[src/rtl/pwm_pkg.sv]
// Shared widths and direction encoding for the PWM timebase.
package pwm_pkg;

    localparam int CNT_W = 16;
    localparam int PSC_W = 8;

    localparam logic DIR_UP   = 1'b1;
    localparam logic DIR_DOWN = 1'b0;

endpackage

[src/rtl/pwm_prescaler.sv]
// Prescaler: emits a one-cycle tick every prescale+1 enabled cycles.
module pwm_prescaler #(
    parameter int PSC_W = pwm_pkg::PSC_W
) (
    input  logic             clk,
    input  logic             rst,
    input  logic             en,
    input  logic             count_reset,
    input  logic [PSC_W-1:0] prescale,
    output logic             tick
);

    logic [PSC_W-1:0] psc_cnt;
    logic             psc_done;

    // >= rather than == so that lowering prescale below psc_cnt ticks at once
    assign psc_done = (psc_cnt >= prescale);
    assign tick     = en && !count_reset && psc_done;

    // NOTE: sequential state uses non-blocking assignments so every register
    // samples pre-edge values, independent of block evaluation order.
    always_ff @(posedge clk) begin
        if (rst || count_reset) begin
            psc_cnt <= '0;
        end else if (en) begin
            psc_cnt <= psc_done ? '0 : psc_cnt + 1'b1;
        end
    end

endmodule

[src/rtl/pwm_counter.sv]
// PWM timebase: up/down count register with wrap detection and ovf pulse.
module pwm_counter #(
    parameter int CNT_W = pwm_pkg::CNT_W,
    parameter int PSC_W = pwm_pkg::PSC_W
) (
    input  logic             clk,
    input  logic             rst,
    input  logic             en,
    input  logic             count_reset,
    input  logic             upnotdown,
    input  logic [CNT_W-1:0] period,
    input  logic [PSC_W-1:0] prescale,
    output logic [CNT_W-1:0] counter_val,
    output logic             ovf
);

    import pwm_pkg::*;

    logic tick;

    pwm_prescaler #(
        .PSC_W (PSC_W)
    ) u_prescaler (
        .clk         (clk),
        .rst         (rst),
        .en          (en),
        .count_reset (count_reset),
        .prescale    (prescale),
        .tick        (tick)
    );

    // NOTE: reset is synchronous, so it lives inside the clocked branch and
    // is not in the sensitivity list.
    always_ff @(posedge clk) begin
        if (rst || count_reset) begin
            counter_val <= '0;
            ovf         <= 1'b0;
        end else if (!tick) begin
            ovf <= 1'b0;
        end else if (upnotdown == DIR_UP) begin
            // wrap decided by compare first, so the increment never carries out
            if (counter_val >= period) begin
                counter_val <= '0;
                ovf         <= 1'b1;
            end else begin
                counter_val <= counter_val + 1'b1;
                ovf         <= 1'b0;
            end
        end else begin
            if (counter_val == '0) begin
                counter_val <= period;
                ovf         <= 1'b1;
            end else if (counter_val > period) begin
                // out of range after a period write: clamp without a wrap event
                counter_val <= period;
                ovf         <= 1'b0;
            end else begin
                counter_val <= counter_val - 1'b1;
                ovf         <= 1'b0;
            end
        end
    end

endmodule

[config.mk]
export PLATFORM = asap7
export DESIGN_NAME = pwm_counter
export DESIGN_NICKNAME = d
export VERILOG_FILES = /design/src/rtl/pwm_pkg.sv /design/src/rtl/pwm_prescaler.sv /design/src/rtl/pwm_counter.sv
export SDC_FILE = /design/constraint.sdc
export NUM_CORES = 1
export LEC_CHECK = 0
export BUFFER_PORTS_ARGS = -buffer_cell BUFx2_ASAP7_75t_R
export CAP_MARGIN = 40
export CORE_MARGIN = 3
export CORE_UTILIZATION = 63
export CORNER = BC
export DETAILED_ROUTE_END_ITERATION = 10
export PLACE_DENSITY = 0.95
export SETUP_SLACK_MARGIN = 20.0
export SLEW_MARGIN = 20
export SYNTH_ARGS = -nofsm -noshare
export SYNTH_HDL_FRONTEND = slang
export SYNTH_HIERARCHICAL = 1
export SYNTH_MINIMUM_KEEP_SIZE = 0
export SYNTH_SLANG_ARGS = --single-unit
[constraint.sdc]
# times in ps, capacitances in fF
create_clock -name clk -period 420 [get_ports clk]
set_input_delay 63 -clock clk [delete_from_list [all_inputs] [get_ports clk]]
set_output_delay 63 -clock clk [all_outputs]
set_load 0.5 [all_outputs]
==> impl_metrics.yaml, run 1 <==
hold_path:
  hold_depth: 2
  holdPathEnd: "ovf"
  hold_path.class: "in -> reg"
  min_from: "upnotdown"
grt:
  use_m2_pct: 12.18
  grt_use_total_pct: 5.745
  grt_pass1_vias: 3078
  grt-busiest-layer: "M2"
  grt_start_max_net_pins: 21
  overflow: 0
  grtUsagem4_pct: 1.383
  grt_pass1_wl_mm: 1.503
  use_m3_pct: 11.86
clock_network:
  cts_buffers: 3
  tritoncts: "built"
  clockBufferDepth: 2
  h-tree-depth: 1
  clock-sinks: 25
  ctsResizeCount: 0
  insertion_delay_ps: 39
  holdBufCountCts: 0
  clk_pin_slew_worst_paths_ps: 34
  post-cts-setup-buffer-count: 0
  clockRootBuffer: "BUFx2"
route:
  via_per_inst: 8.441
  routedWlPerCell_um: 2.397
  vias: 3427
  drtAntennaViolNets: 0
  drc: 0
  first_pass_iters: 4
  drt_iter0_drc: 119
  wl_um: 973
synthesis:
  synth_area_sq_um: 41.06
  synth_cells: 329
  yosys.area_share.adder_pct: 0.9588
  synth_comb_area_leader: "simple AND/OR/NAND/NOR gates"
  yosys.area_share.simple_pct: 29.94
  yosysWarnings: 33
  synth_seq_area_share_pct: 17.76
  synthXorXnorAreaFrac_pct: 12.54
  synth_cell_types: 44
  synth_compound_area_share_pct: 28.76
  synth.avg_cell_area_sq_um: 0.1248
  synth-seq-cells: 25
  syn-num-nets: 358
timing:
  max_freq_mhz: 3193
  tightest_slew_ps: 101.0
  skew_ps: 4.166
  slew_headroom_pct: 68.44
  min_period_over_period_pct: 74.58
  final_max_slew_viol_count: 0
  report.final.setup_viol: 0
  hold_viol: 0
  timing.final.ws_setup_ps: 106.8
  rsz0062_at_grt: "no"
  fin_setup_tns_ps: 0
  period_minus_slack_ps: 313.2
  whs_ps: 45.97
floorplan:
  start_util_pct: 65.17
  rows: 29
  die_x_um: 14.07
  placeableCoreArea_sq_um: 63.00
  die_y_um: 14.07
  die_area_sq_um: 198.0
  io_pins: 46
power:
  power_uw: 175.9
  power_leakage_uw: 0.02904
  cellPowerDensity_nw_per_um2: 4035
  irDropWorstVdd_mv: 1.335
worst_setup_path:
  critPathKind: "reg -> reg"
  reg2reg_slack_ps: 107
  crit_path_max_fanout: 15
  reg2reg_to: "counter_val[4]"
  endpoint_kind: "register"
  arrival_ps: 342
  startpoint_type: "register"
  worstPathRequired_ps: 449
  reg2regPathDepth: 7
  r2r_start: "counter_val[1]"
cells_and_area:
  final_common_cell: "BUFx2"
  antenna-diode-count: 0
  final_layout_size_suffix_gt1_share_pct: 43.97
  area_growth_pct: 6.180
  fin_nets: 378
  fillers: 335
  mostFrequentLayoutCells: "BUFx2, INVx1, DFFHQNx1, NOR2x1, AND4x1"
placed_design:
  place.gp.congestion: 0.5921
  dp_hpwl_um: 734.8
  portBuffers: 45
  pre_cts_ws_ps: 97.03
flow_run:
  drv_cap: 0
outcome:
  outcome: "complete, no violations"
## how the worst max path moves through the flow
stage / start / end / slack (ps) / cells after the start
2_1_floorplan: prescale[7] / counter_val[8] / 129 / 10
3_3_place_gp: prescale[7] / counter_val[15] / 102 / 10
3_5_place_dp: prescale[7] / counter_val[15] / 97 / 10
4_1_cts: counter_val[2] / counter_val[4] / 116 / 7
5_1_grt: counter_val[0] / counter_val[4] / 104 / 7
6_report: counter_val[1] / counter_val[4] / 107 / 7
## layout make-up
cell class	count	area [sq um]	area share [%]
Timing Repair Buffer	46	3.368	7.726
Clock buffer	4	0.4520	1.037
Multi-Input combinational cell	247	29.64	67.99
Tap cell	58	1.691	3.880
Sequential cell	25	7.290	16.72
Inverter	26	1.152	2.642
## flip-flops by register name (all words and copies together), names as in the netlist
name and count:
counter_val 16, ovf 1, u_prescaler/psc_cnt 8
## Yosys cell counts (all sizes together)
| cell type | number | area (sq um) |
|---|---|---|
| NOR2 | 22 | 1.925 |
| XOR2 | 14 | 2.245 |
| OA211 | 14 | 1.633 |
| AOI22 | 1 | 0.1458 |
| AOI211 | 2 | 0.3499 |
| AOI21 | 3 | 0.3499 |
| AO32 | 10 | 1.166 |
| AO22 | 11 | 1.443 |
| AND4 | 22 | 2.245 |
| XNOR2 | 18 | 2.901 |
| OA22 | 5 | 0.7290 |
| OA221 | 3 | 0.6998 |
| BUF | 31 | 2.974 |
| AND5 | 10 | 1.691 |
| NOR3 | 2 | 0.3208 |
| OAI22 | 3 | 0.4374 |
| AO211 | 1 | 0.2333 |
| INV | 26 | 1.152 |
| OA21 | 10 | 1.021 |
| NAND2 | 5 | 0.4374 |
| DFFHQN | 25 | 7.290 |
| AO21 | 14 | 1.239 |
| OR3 | 14 | 1.283 |
| AO221 | 12 | 1.793 |
| MAJ | 3 | 0.3937 |
| OA31 | 1 | 0.2187 |
| NAND3 | 2 | 0.5832 |
| OR4 | 3 | 0.3062 |
| OAI21 | 3 | 0.3499 |
| OR5 | 3 | 0.3499 |
| AND2 | 15 | 1.312 |
| AND3 | 13 | 1.137 |
| OR2 | 8 | 0.6998 |
## metrics by stage
| step | util [%] | area, sq um | instances |
|---|---|---|---|
| 5_1_grt | 69.20 | 43.59 | 406 |
| 2_1_floorplan | - | 41.06 | 329 |
| 3_5_place_dp | 68.48 | 43.14 | 402 |
| 4_1_cts | 69.20 | 43.59 | 406 |
| 3_3_place_gp | 68.48 | 43.14 | 402 |
| 6_report | 69.20 | 43.59 | 406 |
## logic make-up after synthesis
logic type / Yosys count
compound gates: 93
xor+xnor: 32
fa+ha+maj: 3
buf+inv: 57
flops: 25
simple gates: 119
## power by group
part	total (uW)	switching (uW)	internal (uW)
Sequential	90.0	0.547	89.5
Clock	55.0	29.0	26.0
Combinational	30.8	14.9	15.9
## critical path: stages (launching register included)
cell	delay, ps
DFFHQNx1	70
AND5x2	42
AND5x2	36
AND5x2	37
NAND3x2	20
NAND3x2	41
AO22x1	27
AO221x1	19
## metal layers
| metal | wire length, um | part of all wire [%] |
|---|---|---|
| M2 | 325 | 33 |
| M3 | 474 | 49 |
| M6 | 0 | 0 |
| M5 | 55 | 5.7 |
| M4 | 117 | 12 |
| M7 | 0 | 0 |
No activity file was read; power rests on OpenSTA's default activity.
==> run 2, diff against run 1 <==
Settings changed: CORE_UTILIZATION 63 to 59, PLACE_DENSITY 0.95 to 0.91.
Clock period 420 ps to 290 ps, I/O delays scaled along.
==> run 2 against run 1 <==
Fmax up 15%. Worst setup slack lost 88 ps. Critical path depth unchanged. Clock power is 95% higher. Clock-buffer cell count stayed put. Critical endpoint is now counter_val[12]. Clock skew decreased by 0.82 ps. Combinational power up 49%. Register-to-register slack worse by 88 ps.
==> impl_metrics.yaml, run 2 (synthesis gave the netlist of run 1 again) <==
worst_setup_path:
  arrival_ps: 301
  r2r_start: "counter_val[5]"
  reg2reg_slack_ps: 19
  reg2reg_to: "counter_val[12]"
  reg2regPathDepth: 7
  startpoint: "counter_val[5]"
  worstPathRequired_ps: 320
  crit_path_max_fanout: 17
  critPathKind: "reg -> reg"
  endpoint_kind: "register"
  startpoint_type: "register"
grt:
  grt_start_max_net_pins: 21
  grt_pass1_wl_mm: 1.542
  overflow: 0
  grt_pass1_vias: 3140
  grt_use_total_pct: 5.579
hold_path:
  holdPathEnd: "ovf"
  min_from: "upnotdown"
  hold_depth: 2
  hold_path.class: "in -> reg"
cells_and_area:
  stdcell_count: 432
  largest_reg_flops: 16
  antenna-diode-count: 0
  area_growth_pct: 12.43
  regMostFlops: "counter_val"
  mostFrequentLayoutCells: "BUFx2, INVx1, DFFHQNx1, BUFx3"
  largestRegisters: "counter_val: 16 flops, u_prescaler/psc_cnt: 8 flops, ovf: 1 flops"
  final_common_cell: "BUFx2"
  fin_nets: 402
  final_layout_size_suffix_gt1_share_pct: 48.39
timing:
  hold_viol: 0
  report.final.setup_viol: 0
  min_period_over_period_pct: 93.58
  period_minus_slack_ps: 271.4
  fin_setup_tns_ps: 0
  tightest_slew_ps: 95.11
  final_max_slew_viol_count: 0
  timing.final.ws_setup_ps: 18.63
  skew_ps: 3.342
  max_freq_mhz: 3685
  whs_ps: 26.12
  slew_headroom_pct: 70.28
  rsz0062_at_grt: "yes"
power:
  power_uw: 282.7
  cellPowerDensity_nw_per_um2: 6125
  power_leakage_uw: 0.03321
  irDropWorstVdd_mv: 2.934
clock_network:
  clk_pin_slew_worst_paths_ps: 36
  insertion_delay_ps: 39
  clockBufferDepth: 2
  clockRootBuffer: "BUFx2"
  tritoncts: "built"
  clock-sinks: 25
  cts_buffers: 3
  h-tree-depth: 1
route:
  first_pass_iters: 4
  wl_mm: 1.025
  dr_wl_m3_um: 493
  via_per_inst: 8.178
  vias: 3533
  drt_iter0_drc: 163
  routedWlPerCell_um: 2.373
  wl_m2_um: 331
  dr_wl_m4_um: 131
  drtAntennaViolNets: 0
  drc: 0
placed_design:
  pre_cts_ws_ps: 14.75
  place.gp.congestion: 0.5681
  place_inst: 426
  dp_hpwl_um: 777.4
  portBuffers: 45
floorplan:
  io_pins: 46
  start_util_pct: 60.95
  die_area_sq_um: 205.7
  die_y_um: 14.34
  die_x_um: 14.34
  rows: 30
  placeableCoreArea_sq_um: 67.36
flow_run:
  drv_cap: 0
outcome:
  outcome: "complete, no violations"
run 2: cell count changes in the layout (fill, tap and decap cells not counted):
cell	before	now
BUFx12	1	0
NAND3x1	0	1
INVx1	25	24
DFFHQNx2	0	2
BUFx3	1	23
OR3x2	1	2
BUFx6f	0	1
BUFx24	0	1
DFFHQNx1	25	23
OR3x1	12	11
INVx3	0	1
run 2: what timing repair did:
item / in CTS / in global routing
endpoints found under the setup margin: 0 / 9
setup buffers: 0 / 1
resized for setup: 0 / 4
hold buffers: 0 / 0
run 2: report_power, final:
part	leakage [uW]	switching (uW)	internal, uW
clock	0.000587	46.4	60.4
sequential	0.00422	0.238	130
combinational	0.0284	22.5	23.5
total	0.0332	69.2	214
run 2: final cells by class:
class | count | area [sq um]
multi-input combinational | 248 | 29.82
fill | 337 | 21.20
sequential | 25 | 7.319
timing repair buffer | 69 | 5.438
tap | 60 | 1.750
inverter | 26 | 1.181
clock buffer | 4 | 0.6561
run 2: per-stage QoR:
step           utilization [%]  instance area [sq um]
4_1_cts                  68.07                  45.85
3_3_place_gp             67.10                  45.20
5_1_grt                  68.53                  46.16
6_report                 68.53                  46.16
2_1_floorplan                -                  41.10
3_5_place_dp             67.10                  45.20
run 2: worst max-delay path by stage:
stage                            endpoint  slack, ps
after floorplan           counter_val[10]         23
after global placement    counter_val[13]         18
after detailed placement  counter_val[13]         15
after CTS                 counter_val[13]         23
after global routing      counter_val[13]         18
final                     counter_val[12]         19
run 2: critical path: stages (launching register included):
cell and delay, ps:
DFFHQNx1 59, XOR2x2 31, AND4x1 28, OAI21x1 14, AO211x2 38, NAND3x1 44, AO21x1 21, AO221x1 18
run 2: per-layer routing:
layer	global-route usage (%)	part of all wire [%]	vias up
M6	0	0	0
M3	11.36	48	308
M1	-	-	1317
M5	2.643	6.6	0
M2	11.63	32	1865
M4	1.320	13	43
M7	0	0	-
==> run 3, diff against run 2 <==
Settings changed: ABC_AREA set to 1.
==> run 3 against run 2 <==
Fmax up 4.3%. Flip-flop and latch count unchanged. Core utilization up 0.72 points. Highest routed layer unchanged. Critical path depth up 7. Worst hold slack worse by 1.2 ps. Area after synthesis up 11%. Global-route usage down 0.27 points. Critical endpoint is now counter_val[11]. Routed wire length down 6.4%. Clock skew up 0.11 ps.
==> impl_metrics.yaml, run 3 <==
timing:
  final_max_slew_viol_count: 0
  skew_ps: 3.452
  rsz0062_at_grt: "yes"
  hold_viol: 0
  tightest_slew_ps: 71.06
  whs_ps: 24.89
  report.final.setup_viol: 0
  min_period_over_period_pct: 89.76
  slew_headroom_pct: 77.79
  max_freq_mhz: 3842
  fin_setup_tns_ps: 0
  period_minus_slack_ps: 260.3
floorplan:
  die_x_um: 14.77
  placeableCoreArea_sq_um: 72.77
  start_util_pct: 62.37
  io_pins: 46
  die_y_um: 14.77
  rows: 31
  die_area_sq_um: 218.2
hold_path:
  min_from: "rst"
  holdPathEnd: "u_prescaler/psc_cnt[4]"
  hold_depth: 3
  hold_path.class: "in -> reg"
cells_and_area:
  largestRegisters: "counter_val: 16 flops, u_prescaler/psc_cnt: 8 flops, ovf: 1 flops"
  area_growth_pct: 11.02
  fillers: 387
  multi_input_area_sq_um: 33.62
  largest_reg_flops: 16
  final_layout_size_suffix_gt1_share_pct: 37.25
  fin_nets: 473
  regMostFlops: "counter_val"
  regArea_sq_um: 7.363
  antenna-diode-count: 0
  mostFrequentLayoutCells: "AOI21x1, BUFx2, INVx1, NAND2x1, NOR2x1"
synthesis:
  synth-seq-cells: 25
  yosys-top-cells-area: "DFFHQNx1, AOI21x1, XOR2x2"
  syn-num-nets: 423
  synth_most_common_cell: "AOI21x1"
  netlist_top_cells_count: "AOI21x1, INVx1, NAND2x1"
  yosysWarnings: 33
  async_flop_share_pct: 0
  synth_cells: 394
  synth_flop_cell: "DFFHQNx1"
  synth.avg_cell_area_sq_um: 0.1152
  synth_cell_types: 38
  synth_seq_area_share_pct: 16.06
  synth_area_sq_um: 45.39
  yosys.area.top_type: "DFFHQNx1"
  synth_top_area_share_pct: 16.06
route:
  drtAntennaViolNets: 0
  dr_wl_m4_um: 133
  routedWlPerCell_um: 1.899
  first_pass_iters: 4
  wl_um: 959
  dr_wl_m3_um: 470
  vias: 3357
  drt_iter0_drc: 48
  wl_m2_um: 322
  drc: 0
  maxUsedRoutingLayer: "M5"
  via_per_inst: 6.648
clock_network:
  clk_pin_slew_worst_paths_ps: 34
  clockBufferDepth: 2
  clockRootBuffer: "BUFx2"
  cts_buffers: 3
  holdBufCountCts: 0
  clock-sinks: 25
  insertion_delay_ps: 38
  h-tree-depth: 1
  tritoncts: "built"
placed_design:
  place.gp.congestion: 0.5796
  dp_hpwl_um: 786.5
  portBuffers: 45
outcome:
  outcome: "complete, no violations"
worst_setup_path:
  crit_chain: "BUFx3 > INVx2 > NAND2x1 > NAND2x1 > AO21x2 > NOR2x2 > NAND2x2 > NOR2x2 > AOI21x1 > NOR2x2 > INVx8 > AOI21x1 > NAND2x1 > AOI21x1"
  slowest_stage: "DFFHQNx2"
  arrival_ps: 289
  startpoint_type: "register"
  slowest_delay_ps: 54
  critPathKind: "reg -> reg"
  worstPathRequired_ps: 319
  r2r_start: "counter_val[1]"
  reg2reg_to: "counter_val[11]"
  crit_path_max_fanout: 9
  reg2reg_slack_ps: 30
  reg2regPathDepth: 14
  endpoint_kind: "register"
grt:
  grt_use_total_pct: 5.308
  overflow: 0
  grt_pass1_vias: 3275
  grt_pass1_wl_mm: 1.533
  grt_start_max_net_pins: 18
power:
  cellPowerDensity_nw_per_um2: 5005
  power_leakage_uw: 0.03510
  irDropWorstVdd_mv: 2.065
flow_run:
  drv_cap: 0
run 3: changes by cell type after synthesis, sizes merged, moves of 18 or more:
cell / delta
NOR2: +24
NAND2: +46
AND4: -22
AOI21: +46
OAI21: +22
XOR2: +18
INV: +28
run 3: how the worst max path moves through the flow:
stage / startpoint / end / cells after the start
CTS: counter_val[1] / counter_val[11] / 14
floorplan: counter_val[15] / counter_val[12] / 10
global placement: period[15] / counter_val[8] / 13
detailed placement: period[15] / counter_val[11] / 13
finish: counter_val[1] / counter_val[11] / 14
global route: counter_val[1] / counter_val[11] / 14
run 3: cell type report:
type | count | share of cell area (%)
Sequential cell | 25 | 14.61
Timing Repair Buffer | 61 | 9.404
Clock buffer | 4 | 0.5787
Inverter | 54 | 5.093
Multi-Input combinational cell | 299 | 66.72
Tap cell | 62 | 3.588
run 3: logic make-up after synthesis:
kind of cell,count (synthesis),share of synthesized area [%]
compound gates,114,27.69
xor+xnor,34,12.17
fa+ha+maj,5,1.446
buf+inv,71,10.05
flops,25,16.06
simple gates,145,32.57
run 3: timing repair:
item / 4_1_cts / 5_1_grt
setup endpoints to repair: 0 / 12
setup buffers: 0 / 5
gates resized for setup: 0 / 4
run 3: metrics by stage:
stage,power [uW],std cells,instance area [sq um],util [%],setup slack (ps)
4_1_cts,253.0,499,49.75,68.36,22.49
3_3_place_gp,194.8,495,49.46,67.96,26.52
3_5_place_dp,195.8,495,49.46,67.96,23.37
2_1_floorplan,178.3,394,45.40,-,20.21
6_report,252.2,505,50.39,69.24,29.70
5_1_grt,258.7,505,50.39,69.24,19.15
run 3: critical path, delay by kind of cell, from the launching register on:
kind                   cells  cell delay, ps
and+or+nand+nor            7              92
AOI/OAI and AO/OA          4              64
DFF                        1              54
buffers and inverters      3              36
run 3: routing by layer:
| metal | global-route usage [%] | vias up |
|---|---|---|
| M7 | 0 | - |
| M6 | 0 | 0 |
| M5 | 1.133 | 0 |
| M4 | 2.706 | 27 |
| M3 | 11.12 | 207 |
| M2 | 10.64 | 1773 |
| M1 | - | 1350 |
run 3: power breakdown:
part / internal (uW) / total, uW / switching (uW)
sequential: 130 / 130 / 0.690
clock: 18.6 / 61.1 / 42.5
combinational: 24.6 / 60.7 / 36.0
total: 173 / 252 / 79.3
